===== config.mk =====
export PLATFORM = ihp-sg13g2
export DESIGN_NAME = control_unit
export DESIGN_NICKNAME = d
export VERILOG_FILES = /design/src/rtl/control_unit.sv
export SDC_FILE = /design/constraint.sdc
export NUM_CORES = 1
export LEC_CHECK = 0
export ABC_AREA = 1
export BUFFER_PORTS_ARGS = -buffer_cell sg13g2_buf_2
export CAP_MARGIN = 20
export CORE_ASPECT_RATIO = 1.75
export CORE_UTILIZATION = 30
export DETAILED_ROUTE_END_ITERATION = 8
export SLEW_MARGIN = 40
export SYNTH_ARGS = -nofsm -noshare
export SYNTH_HDL_FRONTEND = slang
export SYNTH_SLANG_ARGS = --single-unit

===== constraint.sdc =====
create_clock -name clk -period 2.4 [get_ports clk]
set_clock_uncertainty 0.2 [all_clocks]
set_input_delay 0.48 -clock clk [delete_from_list [all_inputs] [get_ports clk]]
set_output_delay 0.48 -clock clk [all_outputs]
set_load 0.01 [all_outputs]

===== src/rtl/control_unit.sv =====
// control_unit: sequencing FSM for a multiply-accumulate loop datapath.
// Outputs are a pure function of the state. They are registered from the
// next-state decode, so they change together with the state register and
// have no path from any input.
module control_unit #(
   parameter int unsigned WDOG_MAX = 32,
   parameter int unsigned ITER_MAX = 255
) (
   input  logic       clk,
   input  logic       reset,
   input  logic       start,
   input  logic       abort,
   input  logic       flag,
   input  logic       ready,
   output logic [7:0] sel,
   output logic [3:0] mux,
   output logic [6:0] load,
   output logic       enable,
   output logic       valid,
   output logic       busy,
   output logic       done,
   output logic       err,
   output logic [7:0] iters,
   output logic [2:0] state
);

   localparam logic [2:0] S_IDLE   = 3'd0;
   localparam logic [2:0] S_FETCH  = 3'd1;
   localparam logic [2:0] S_MSTART = 3'd2;
   localparam logic [2:0] S_MWAIT  = 3'd3;
   localparam logic [2:0] S_ACC    = 3'd4;
   localparam logic [2:0] S_STEP   = 3'd5;
   localparam logic [2:0] S_CHECK  = 3'd6;
   localparam logic [2:0] S_FINISH = 3'd7;

   // Watchdog counts 0..WDOG_MAX-1; the last value marks the final allowed MWAIT cycle.
   localparam int unsigned     WDW       = (WDOG_MAX > 1) ? $clog2(WDOG_MAX) : 1;
   localparam logic [WDW-1:0]  WDOG_LAST = WDW'(WDOG_MAX - 1);
   localparam logic [7:0]      ITER_LIM  = 8'(ITER_MAX);

   logic [2:0]     state_nxt;
   logic           err_nxt;
   logic [7:0]     iters_nxt;
   logic [WDW-1:0] wdog, wdog_nxt;
   logic [7:0]     sel_nxt;
   logic [3:0]     mux_nxt;
   logic [6:0]     load_nxt;
   logic           enable_nxt;
   logic           valid_nxt;
   logic           busy_nxt;
   logic           done_nxt;

   // Next state, sticky error, iteration count, watchdog and output decode.
   always_comb begin
      state_nxt = state;
      err_nxt   = err;
      iters_nxt = iters;
      wdog_nxt  = wdog;

      case (state)
         S_IDLE: begin
            if (start) begin
               state_nxt = S_FETCH;
               err_nxt   = 1'b0;
               iters_nxt = 8'd0;
            end
         end
         S_FETCH:  state_nxt = S_MSTART;
         S_MSTART: begin
            state_nxt = S_MWAIT;
            wdog_nxt  = '0;
         end
         S_MWAIT: begin
            if (ready) begin
               state_nxt = S_ACC;
            end else if (wdog == WDOG_LAST) begin
               state_nxt = S_IDLE;
               err_nxt   = 1'b1;
            end else begin
               wdog_nxt = wdog + WDW'(1);
            end
         end
         S_ACC:  state_nxt = S_STEP;
         S_STEP: begin
            state_nxt = S_CHECK;
            if (iters != 8'hFF) begin
               iters_nxt = iters + 8'd1;
            end
         end
         S_CHECK: begin
            if (flag) begin
               state_nxt = S_FINISH;
            end else if (iters < ITER_LIM) begin
               state_nxt = S_MSTART;
            end else begin
               state_nxt = S_IDLE;
               err_nxt   = 1'b1;
            end
         end
         S_FINISH: state_nxt = S_IDLE;
         default:  state_nxt = S_IDLE;
      endcase

      // Abort wins over everything and freezes the status registers.
      if (abort) begin
         state_nxt = S_IDLE;
         err_nxt   = err;
         iters_nxt = iters;
         wdog_nxt  = wdog;
      end

      sel_nxt    = 8'h00;
      mux_nxt    = 4'h0;
      load_nxt   = 7'h00;
      enable_nxt = 1'b0;
      valid_nxt  = 1'b0;
      case (state_nxt)
         S_FETCH: begin
            mux_nxt  = 4'h4;
            load_nxt = 7'h01;
         end
         S_MSTART: begin
            sel_nxt  = 8'h12;
            load_nxt = 7'h40;
         end
         S_MWAIT:  sel_nxt = 8'h12;
         S_ACC: begin
            sel_nxt  = 8'h24;
            mux_nxt  = 4'h8;
            load_nxt = 7'h20;
         end
         S_STEP: begin
            load_nxt   = 7'h02;
            enable_nxt = 1'b1;
         end
         S_CHECK:  sel_nxt   = 8'h80;
         S_FINISH: valid_nxt = 1'b1;
         default: begin
            sel_nxt = 8'h00;
         end
      endcase
      busy_nxt = (state_nxt != S_IDLE);
      done_nxt = (state_nxt == S_FINISH);
   end

   // State register and its registered output decode.
   always_ff @(posedge clk or negedge reset) begin
      if (!reset) begin
         state  <= S_IDLE;
         sel    <= 8'h00;
         mux    <= 4'h0;
         load   <= 7'h00;
         enable <= 1'b0;
         valid  <= 1'b0;
         busy   <= 1'b0;
         done   <= 1'b0;
      end else begin
         state  <= state_nxt;
         sel    <= sel_nxt;
         mux    <= mux_nxt;
         load   <= load_nxt;
         enable <= enable_nxt;
         valid  <= valid_nxt;
         busy   <= busy_nxt;
         done   <= done_nxt;
      end
   end

   // Status registers: sticky error, iteration count, MWAIT watchdog.
   always_ff @(posedge clk or negedge reset) begin
      if (!reset) begin
         err   <= 1'b0;
         iters <= 8'd0;
         wdog  <= '0;
      end else begin
         err   <= err_nxt;
         iters <= iters_nxt;
         wdog  <= wdog_nxt;
      end
   end

endmodule

After elaboration in Yosys (flattened, before gate mapping)
Index checks and enable logic that the tools add are counted.
Widths: inputs -> output; s select.
Storage, ports and cells
  register bits after elaboration: 40
  input bits: 6
  output and inout port bits: 35
  logic and storage cells: 71
Operators by class
  add/sub/neg operators: 2
  order comparisons: 1
  eq/ne operators: 23
  multiplexer cells: 24
  bitwise operators: 1
  reduce and logical (&&, ||, !) cells: 9
Operators by type and width (count)
  $pmux 7 s4: 1
  $eq 3x3->1 const B: 8
  $pmux 3 s8: 1
  $pmux 8 s3: 1
  $mux 8: 2
  $pmux 8 s2: 1
  $mux 3: 5
  $ne 2x2->1 const B: 7
  $eq 3x2->1 const B: 4
  $mux 5: 2
  $pmux 5 s2: 1
  $add 8x1->8 const B: 1
  $lt 8x8->1 const B: 1
  $ne 8x8->1 const B: 1
  $pmux 4 s2: 1
  $reduce_and 4->1: 2
  $mux 1: 7
  $reduce_and 7->1: 1
  $eq 3x1->1 const B: 2
  $reduce_bool 3->1: 2
  $add 5x1->5 const B: 1
  $eq 5x5->1 const B: 1
  $reduce_bool 2->1: 2
  $logic_not 3->1: 1
  other kinds (4): 4

Depth between registers and ports, before layout
Gate-level depths: netlist of the first run.
  word-level depth: 8
  gate-level depth with buffers: 10
  depth with buffers taken out: 10

Worst setup path after synthesis of the first run
Ideal clock, no wire load.
  path type: input -> register
  start: input ready
  end: register wdog[0]
  arrival time: 1059 ps
  data required time: 2083 ps
  slack: 1023 ps
  stages: 7
  path buffers: 0
  cells stage by stage: inv_1 > o21ai_1 > a21oi_1 > nand3_1 > nor2b_2 > nand2_1 > nand2_1
Between the ends
  cells in the longest elaborated chain, start to end: 2
Ends and longest elaborated chain
  start: declaration: RTL line 14  | input logic ready,
  $ne 2x2->1 (no source line)
  $reduce_and 4->1 (no source line)
  end signal: assignment: RTL line 178  | wdog <= wdog_nxt;
  end: declaration: RTL line 44  | logic [WDW-1:0] wdog, wdog_nxt;
Every way passes these cells.
A chain may end at the register's enable or synchronous reset.

Worst setup path after layout of the first run
  start: register state[0]
  end: register wdog[1]
Between the ends
  cells in the longest elaborated chain, start to end: 3
Ends and longest elaborated chain
  start: declaration: RTL line 24  | output logic [2:0] state
  start signal: assignment: RTL line 158  | state <= state_nxt;
  $eq 3x2->1: RTL line 60  | case (state)
  $ne 2x2->1 (no source line) / $reduce_bool 2->1 (equally long branches)
  $reduce_and 4->1 (no source line)
Parallel ways exist; a longest one is shown, timed or not.

==> out/qor.csv, run 1 <==
metric,value,unit
htreeDepth,2,
antenna_left,0,
grt_pass1_wl,6740,µm
min_period,1580,ps
critPathRequiredTime,2280,ps
rrSetupSlack,820,ps
synth_simple_gate_area_share,31.3,%
min_period_over_period,65.9,%
synthCells,163,
p_clk_share,18.8,%
setup_viol,0,
cts_root_buf,buf_4,
drive_gt1_share,22.6,%
maxSlewHeadroom,88.4,%
fmaxAchievable,0.633,GHz
ys_seq_area_share,52.9,%
cts_setup_buffers,0,
crit_path_start_kind,register,
grt_max_degree,9,
ys_warn_count,1,
place_hpwl,3460,µm
synth_top_area_share,52.9,%
grt_pass1_vias,1059,
drt-initial-drc-count,55,
worst_slew_pin_slew,290,ps
critPathKind,reg2reg,
synth_top_area_cell,dfrbpq_1,
ys_ff_latch,25,
syn_area,0.00232,mm²
die-height,151,µm
cts_tree,done,
cp-end-kind,register,
antenna_found_initial,0,
ir_drop,1.98,mV
core_area,0.00746,mm²
vias_per_cell,5.28,
p_int,0.726,mW
nFillCells,507,
yosys-top-cells-count,"35 x nand2_1, 25 x dfrbpq_1, 21 x nor2_1",
hp-class,reg2reg,
outcome,completed,
synth_comb_area_leader,simple AND/OR/NAND/NOR gates,
dr_wl_metal3,1490,µm
grt_usage,4.07,%
ys_top_cells_by_area,"dfrbpq_1 53%, nand2_1 11%, nor2_1 6.6%",
cts-resized-gates,0,
cts_made_buffers,5,
tns,0,ps
finalInstanceArea,0.00267,mm²
multi_input_area,864,µm²
syn_to_final_growth,15.1,%
drt_pre_antenna_iters,4,
slew_violations,0,
path_clk_slew,50,ps
metal4_length,37,µm
seq_area,0.00122,mm²
clock_sinks,25,
setup_ws,819,ps
placed_area,0.00258,mm²
critPathMaxFanout,6,
p_leak,304,nW
die_x,101,µm
diodes,0,
rsz0062_at_grt,no,
hold_violations,0,
p_comb_share,12.6,%
grt_overflow,0,
vias,1051,
postCtsHoldBufs,0,
row_count,30,
p_switching,0.172,mW
critPathArrivalTime,1460,ps
maxCapViolCount,0,
pwr-share-seq,68.6,%
final_util,35.8,%
start_util,31.1,%
avgSynthCellArea,14.2,µm²
synth-xor-area-share,0,%
synth.most_common_cell,nand2_1,
detail_route.wl_per_cell,21.4,µm
drc,0,
holdWs,102,ps
nets,204,
io_pins,41,
synth.mux.area_fraction,0,%
pre_cts_slack,771,ps
synth_compound_area_share,5.95,%
tap_cells,0,
yosysUniqueCellTypes,19,
gp_congestion,0.475,
drv_fanout,0,
wirelength,4270,µm
portBuffers,32,
clockBufferDepth,2,
power_density,337,mW/mm²
ys.flop_type,dfrbpq_1,
switching_share,19.2,%
metal2_length,2730,µm
die_area,0.0153,mm²
clock_latency,190,ps
## critical path: stages (launching register included)
cell and delay (ps):
dfrbpq_1 260, inv_1 100, nor3_2 170, nand3_1 150, nand3_1 130, nand3_1 180, nor2b_2 150, nand2_1 80
nand2_1 40
## cell usage in the layout (no fill, tap or decap), drive strengths merged, types with 4 or more instances in the layout
cell type	synthesis	routed
a21oi	10	10
buf	15	41
dfrbpq	25	25
inv	20	23
nand2	35	35
nand3	6	6
nor2	23	23
nor2b	5	5
nor3	11	11
o21ai	4	4
tielo	1	8
## kinds of logic after synthesis
kind of cell	after synthesis
buffers and inverters	35
AND/OR/NAND/NOR	87
flip-flops	25
AO/OA/AOI/OAI	15
other	1
## registers in the layout, indices dropped and copies added, names as in the netlist
register / cells
mux: 1
iters: 8
busy: 1
load: 1
wdog: 5
sel: 3
err: 1
enable: 1
done: 1
state: 3
## final cells by class
type	instances	area share, %
clock inverter	3	0.612
timing repair buffer	36	12.0
multi-input combinational	102	32.4
inverter	20	4.22
tie	8	2.18
clock buffer	5	2.72
sequential	25	45.9
## layer usage
| metal | GRT usage, % | up-vias | part of all wire, % |
|---|---|---|---|
| Metal5 | 0 | - | 0 |
| Metal3 | 4.87 | 13 | 35 |
| Metal2 | 12.5 | 450 | 64 |
| Metal4 | 0 | 0 | 0.87 |
| Metal1 | - | 588 | - |
## power groups by stage
stage / combinational, mW / sequential [mW] / clock [mW]
6_report: 0.114 / 0.617 / 0.169
3_5_place_dp: 0.115 / 0.625 / 0
2_1_floorplan: 0.0627 / 0.628 / 0
4_1_cts: 0.115 / 0.617 / 0.175
3_3_place_gp: 0.114 / 0.624 / 0
5_1_grt: 0.129 / 0.619 / 0.193
## final timing paths
| kind | startpoint | end | cells past startpoint |
|---|---|---|---|
| min in group asynchronous | reset | state[0]$_DFF_PN0_ | 1 |
| hold / removal | err$_DFFE_PN0P_ | err$_DFFE_PN0P_ | 2 |
| setup reg to reg | state[0]$_DFF_PN0_ | wdog[1]$_DFFE_PN0P_ | 8 |
| hold reg to reg | err$_DFFE_PN0P_ | err$_DFFE_PN0P_ | 2 |
| max in group asynchronous | reset | load[6]$_DFF_PN0_ | 3 |
| setup / recovery | state[0]$_DFF_PN0_ | wdog[1]$_DFFE_PN0P_ | 8 |
## metrics by stage
step	power, mW	cells
6_report	0.899	199
3_5_place_dp	0.740	191
5_1_grt	0.941	199
3_3_place_gp	0.738	191
2_1_floorplan	0.691	170
4_1_cts	0.907	199
Note: power is estimated with default switching activity, not from simulation.
==> run 2, diff against run 1 <==
Settings changed: ABC_AREA 1 to 0.
Clock period 2.4 ns to 1.4 ns, I/O delays scaled along.
==> run 2 against run 1 <==
Compared with the run above: the flow now finishes with violations (negative setup slack); fmax grew 9.3%; largest cell class is now multi-input combinational cells; first-iteration DRC count is 120% higher; utilization up 7.7 points; cell area increased by 38%; critical path depth down 1; wire length rose by 53%; critical path type unchanged.
==> out/qor.csv, run 2 <==
metric,value,unit,change
critPathMaxFanout,7,,was 6
fmaxAchievable,0.691,GHz,was 0.633 GHz
ys_warn_count,1,,unchanged
ir_drop,3.48,mV,was 1.98 mV
drc,0,,unchanged
antenna_left,0,,unchanged
path_clk_slew,50,ps,about the same
avgSynthCellArea,15.2,µm²,was 14.2 µm²
die_x,106,µm,was 101 µm
total_power,1.96,mW,was 0.899 mW
yosysUniqueCellTypes,27,,was 19
grt_pass1_wl,9590,µm,was 6740 µm
vias,1559,,"was 1,051"
startpoint,state[0]$_DFF_PN0_,,unchanged
min-delay-start,abort,,was err$_DFFE_PN0P_
critPathRequiredTime,1240,ps,was 2280 ps
wirelength,6530,µm,was 4270 µm
hold_violations,0,,unchanged
diodes,0,,unchanged
outcome,finished with violations,,was completed
vias_per_cell,5.67,,was 5.28
rsz0062_at_grt,yes,,was no
yosys-top-cells-count,"25 x dfrbpq_1, 18 x a21oi_1, 18 x buf_1",,"was 35 x nand2_1, 25 x dfrbpq_1, 21 x nor2_1"
critPathArrivalTime,1290,ps,was 1460 ps
layout_common_cells,"57 x buf_1, 49 x buf_2, 15 x dfrbpq_1, 13 x a21oi_1, 12 x inv_1",,"was 35 x nand2_1, 32 x buf_2, 25 x dfrbpq_1, 21 x inv_1, 21 x nor2_1"
largest_register_ffs,8,,unchanged
power_density,533,mW/mm²,was 337 mW/mm²
drt-initial-drc-count,122,,was 55
final_common_cell,buf_1,,was nand2_1
ys_ff_latch,25,,unchanged
critPathKind,reg2reg,,unchanged
drv_fanout,0,,unchanged
syn_to_final_growth,40.7,%,was 15.1%
setup_viol,12,,was 0
ys_top_cells_by_area,"dfrbpq_1 47%, a21oi_1 6.2%, buf_1 5.0%",,"was dfrbpq_1 53%, nand2_1 11%, nor2_1 6.6%"
drt_pre_antenna_iters,4,,unchanged
reg_top3,"iters x8, wdog x5",,unchanged
grt_usage,5.31,%,was 4.07%
synth_top_area_share,46.8,%,was 52.9%
synth.most_common_cell,dfrbpq_1,,was nand2_1
grt_overflow,0,,unchanged
drive_gt1_share,32.7,%,was 22.6%
grt_max_degree,9,,unchanged
cp-end-kind,register,,unchanged
clock_latency,200,ps,was 190 ps
place_hpwl,4960,µm,was 3460 µm
nets,280,,was 204
synth_top_area_cell,dfrbpq_1,,unchanged
die-height,159,µm,was 151 µm
portBuffers,32,,unchanged
tap_cells,0,,unchanged
core_area,0.00848,mm²,was 0.00746 mm²
syn_area,0.00262,mm²,was 0.00232 mm²
ys.flop_type,dfrbpq_1,,unchanged
maxCapViolCount,0,,unchanged
grt_pass1_vias,1434,,"was 1,059"
htreeDepth,2,,unchanged
tns,-307,ps,was 0 ps
clock_sinks,25,,unchanged
crit_path_start_kind,register,,unchanged
ys_seq_area_share,46.8,%,was 52.9%
maxSlewHeadroom,88.1,%,was 88.4%
slew_violations,0,,unchanged
row_count,32,,was 30
worst_slew_pin_slew,298,ps,was 290 ps
min_period,1450,ps,was 1580 ps
setup_ws,-46.2,ps,was 819 ps
gp_congestion,0.483,,was 0.475
start_util,30.9,%,was 31.1%
die_area,0.0167,mm²,was 0.0153 mm²
final_util,43.5,%,was 35.8%
cts_root_buf,buf_4,,unchanged
cts_tree,done,,unchanged
hp-class,in2reg,,was reg2reg
top_register,iters,,unchanged
synthCells,172,,was 163
detail_route.wl_per_cell,23.7,µm,was 21.4 µm
min_period_over_period,103,%,was 65.9%
clockBufferDepth,2,,unchanged
io_pins,41,,unchanged
p_leak,315,nW,was 304 nW
antenna_found_initial,0,,unchanged
cts_made_buffers,5,,unchanged
r2r_start,state[0]$_DFF_PN0_,,unchanged
violations,negative setup slack,,
==> run 2: cell count changes after synthesis, moves of 6 or more <==
cell,delta
inv_1,-9
and3_1,+6
o21ai_1,+7
and4_1,+7
nor2_1,-10
nand2_1,-31
and2_1,+6
a21oi_1,+8
nor4_1,+6
==> run 2: critical path, cell delays in order (launching register included) <==
cell	delay (ps)
dfrbpq_2	240
buf_1	100
nand3_1	80
o21ai_1	160
or3_2	180
buf_2	100
a21oi_2	60
nor4_2	180
==> run 2: worst paths after layout <==
path / end / slack, ps / depth (start not counted)
min in group asynchronous: iters[0]$_DFFE_PN0P_ / 140 / 1
hold / removal: sel[5]$_DFF_PN0_ / 90 / 2
setup reg to reg: iters[6]$_DFFE_PN0P_ / -50 / 7
setup / recovery: iters[6]$_DFFE_PN0P_ / -50 / 7
hold reg to reg: err$_DFFE_PN0P_ / 160 / 2
max in group asynchronous: sel[4]$_DFF_PN0_ / 630 / 2
==> run 2: layout make-up <==
cell class / instances / area (µm²)
clock buffers: 5 / 72.6
clock inverters: 3 / 16.3
fillers: 547 / 4790
inverters: 9 / 49.0
multi-input cells: 113 / 1240
flip-flops and latches: 25 / 1240
tie cells: 8 / 58.1
repair buffers: 112 / 1000
==> run 2: logic make-up (layout without fill, tap and decap cells) <==
| group | Yosys count | in the layout | share of synthesized area (%) |
|---|---|---|---|
| DFF | 25 | 25 | 46.8 |
| AOI/OAI and AO/OA | 36 | 36 | 13.5 |
| other | 1 | 8 | 0.277 |
| buffers and inverters | 33 | 129 | 9.56 |
| and+or+nand+nor | 77 | 77 | 29.9 |
==> run 2: timing repair <==
| item | in CTS | in global routing |
|---|---|---|
| pin swaps | 9 | 18 |
| gates cloned | 0 | 0 |
| endpoints found under the setup margin | 15 | 19 |
| setup buffers | 9 | 13 |
| gates resized for setup | 11 | 25 |
| hold buffers | 0 | 0 |
==> run 2: metrics by stage <==
stage          setup WS [ps]  hold WS, ps  cells  area [µm²]
5_1_grt                 -120         76.0    275        3680
4_1_cts                -6.41         73.8    263        3440
3_5_place_dp            -132          146    246        3230
2_1_floorplan           2.21          102    179        2680
6_report               -46.2         85.1    275        3680
3_3_place_gp            -149          135    246        3230
==> run 2: report_power, final <==
| part | total [mW] | switching [mW] | internal [mW] |
|---|---|---|---|
| sequential | 1.12 | 0.0371 | 1.08 |
| clock | 0.291 | 0.153 | 0.138 |
| combinational | 0.554 | 0.270 | 0.283 |
==> run 2: routing by layer <==
| metal | share of wire [%] | track usage [%] | vias to the layer above | routed length (µm) |
|---|---|---|---|---|
| Metal1 | - | - | 814 | - |
| Metal2 | 63 | 16.5 | 691 | 4120 |
| Metal3 | 32 | 5.83 | 54 | 2080 |
| Metal4 | 4.9 | 0 | 0 | 318 |
| Metal5 | 0 | 0 | - | 0 |
==> run 3, diff against run 2 <==
--- a/config.mk
+++ b/config.mk
@@ -12,4 +12,5 @@
 export CORE_UTILIZATION = 30
 export DETAILED_ROUTE_END_ITERATION = 8
+export PLACE_DENSITY = 0.56
 export SLEW_MARGIN = 40
 export SYNTH_ARGS = -nofsm -noshare
==> constraint.sdc (replaced) <==
create_clock -name clk -period 1.4 [get_ports clk]
set_clock_uncertainty 0.2 [all_clocks]
set_input_delay 0.28 -clock clk [delete_from_list [all_inputs] [get_ports clk]]
set_output_delay 0.28 -clock clk [all_outputs]
set_load 0.1 [all_outputs]
==> run 3 against run 2 <==
Compared with the run above: the flow still finishes with violations (negative setup slack); clock power rose by 2%; via count down 0.51%; wire length increased by 1.3%; first-iteration DRC count is 11% lower; hold slack lost 10 ps; final cell count down 2.9%; global-route usage increased by 0.27 points; largest power group unchanged; highest routed layer unchanged.
==> out/qor.csv, run 3 (same netlist as run 2, synthesis figures left out) <==
metric,value,unit,change
outcome,finished with violations,,unchanged
violations,negative setup slack,,unchanged
die_area,0.0167,mm²,unchanged
pre_cts_slack,-172,ps,was -132 ps
cts_made_buffers,5,,unchanged
drt-initial-drc-count,108,,was 122
min_period_over_period,103,%,about the same
place_hpwl,5180,µm,was 4960 µm
postCtsHoldBufs,0,,unchanged
rrSetupSlack,-40,ps,was -50 ps
largest_register_ffs,8,,unchanged
worst-path-buf-inv,4,,was 2
antenna_left,0,,unchanged
critPathRequiredTime,1250,ps,was 1240 ps
maxSlewHeadroom,90.6,%,was 88.1%
io_pins,41,,unchanged
grt_max_degree,9,,unchanged
crit_path_start_kind,register,,unchanged
grt_pass1_wl,10100,µm,was 9590 µm
die_x,106,µm,unchanged
die-height,159,µm,unchanged
path_clk_slew,50,ps,about the same
drc,0,,unchanged
vias,1551,,"was 1,559"
syn_to_final_growth,36.5,%,was 40.7%
start_util,30.9,%,unchanged
rsz0062_at_grt,yes,,unchanged
min_period,1440,ps,was 1450 ps
diodes,0,,unchanged
cts_root_buf,buf_4,,unchanged
final_common_cell,buf_1,,unchanged
nFillCells,558,,was 547
htreeDepth,2,,unchanged
holdWs,74.9,ps,was 85.1 ps
grt_overflow,0,,unchanged
ir_drop,3.01,mV,was 3.48 mV
critPathArrivalTime,1290,ps,about the same
gp_congestion,0.505,,was 0.483
fmaxAchievable,0.696,GHz,was 0.691 GHz
row_count,32,,unchanged
cp-end-kind,register,,unchanged
slowest_delay,230,ps,was 240 ps
clock_latency,200,ps,about the same
detail_route.wl_per_cell,24.8,µm,was 23.7 µm
crit_chain,"buf_1, buf_8, inv_1, a21oi_1, or3_1, buf_4, and3_1, nor4_2",,"was buf_1, nand3_1, o21ai_1, or3_2, buf_2, a21oi_2, nor4_2"
worst_path_dominant_cell_family,simple AND/OR/NAND/NOR gates,,unchanged
vias_per_cell,5.81,,was 5.67
reg_top3,"iters x8, wdog x5",,unchanged
drt_pre_antenna_iters,4,,unchanged
grt_pass1_vias,1474,,"was 1,434"
hp-class,in2reg,,unchanged
cts_tree,done,,unchanged
slew_violations,0,,unchanged
cp_slowest_cell,dfrbpq_2,,unchanged
core_area,0.00848,mm²,unchanged
grt_usage,5.58,%,was 5.31%
setup_ws,-37.3,ps,was -46.2 ps
wirelength,6610,µm,was 6530 µm
hold_violations,0,,unchanged
tns,-187,ps,was -307 ps
critPathKind,reg2reg,,unchanged
portBuffers,32,,unchanged
top_register,iters,,unchanged
clockBufferDepth,2,,unchanged
layout_common_cells,"52 x buf_1, 46 x buf_2, 14 x a21oi_1, 14 x dfrbpq_1, 12 x inv_1",,"was 57 x buf_1, 49 x buf_2, 15 x dfrbpq_1, 13 x a21oi_1, 12 x inv_1"
worst_slew_pin_slew,235,ps,was 298 ps
power_density,588,mW/mm²,was 533 mW/mm²
setup_viol,9,,was 12
clock_sinks,25,,unchanged
maxCapViolCount,0,,unchanged
drive_gt1_share,32.2,%,was 32.7%
critPathMaxFanout,8,,was 7
p_leak,320,nW,was 315 nW
tap_cells,0,,unchanged
antenna_found_initial,0,,unchanged
nets,272,,was 280
drv_fanout,0,,unchanged
[run 3: cell types whose count changed in the layout (fill, tap and decap cells not counted), moves of 3 or more]
cell   delta
buf_1     -5
buf_2     -3
buf_4     +3
buf_8     -3
[run 3: cell type report]
type	instances	area (µm²)	share of cell area, %
clock inverter	3	16.3	0.457
multi-input combinational	113	1220	34.3
clock buffer	5	72.6	2.03
timing repair buffer	104	909	25.4
inverter	9	49.0	1.37
tie	8	58.1	1.62
sequential	25	1240	34.8
[run 3: what timing repair did]
item | CTS | global route
setup buffers | 11 | 5
gates resized for setup | 8 | 16
setup endpoints to repair | 9 | 20
pin swaps | 8 | 12
[run 3: worst paths after layout]
path / startpoint / end / cells after the start
max: state[0]$_DFF_PN0_ / iters[2]$_DFFE_PN0P_ / 8
min: abort / sel[5]$_DFF_PN0_ / 2
max reg2reg: state[0]$_DFF_PN0_ / iters[2]$_DFFE_PN0P_ / 8
min reg2reg: err$_DFFE_PN0P_ / err$_DFFE_PN0P_ / 2
max in group asynchronous: reset / wdog[0]$_DFFE_PN0P_ / 2
min in group asynchronous: reset / enable$_DFF_PN0_ / 1
[run 3: metrics by stage]
stage | cells | total power, mW | instance area [µm²] | util, %
CTS | 264 | 2.08 | 3470 | 41.0
detailed placement | 245 | 1.76 | 3260 | 38.4
floorplan | 179 | 1.57 | 2700 | -
finish | 267 | 2.10 | 3570 | 42.2
global placement | 245 | 1.76 | 3260 | 38.4
global route | 267 | 2.19 | 3570 | 42.2
[run 3: worst reg2reg max path: stages (launching register included)]
cell and delay, ps:
dfrbpq_2 230, buf_1 100, buf_8 80, inv_1 40, a21oi_1 80, or3_1 210
buf_4 130, and3_1 100, nor4_2 130
[run 3: routing by layer]
metal	global-route usage [%]	routed length [µm]	vias to the layer above	share of wire (%)
Metal3	6.13	2060	48	31
Metal5	0	0	-	0
Metal4	0	270	0	4.1
Metal2	17.3	4280	702	65
Metal1	-	-	801	-
[run 3: report_power, final]
group          internal (mW)  total [mW]  switching (mW)
Combinational          0.222       0.690           0.468
Sequential              1.08        1.12          0.0367
Clock                  0.139       0.296           0.157
Total                   1.44        2.10           0.661
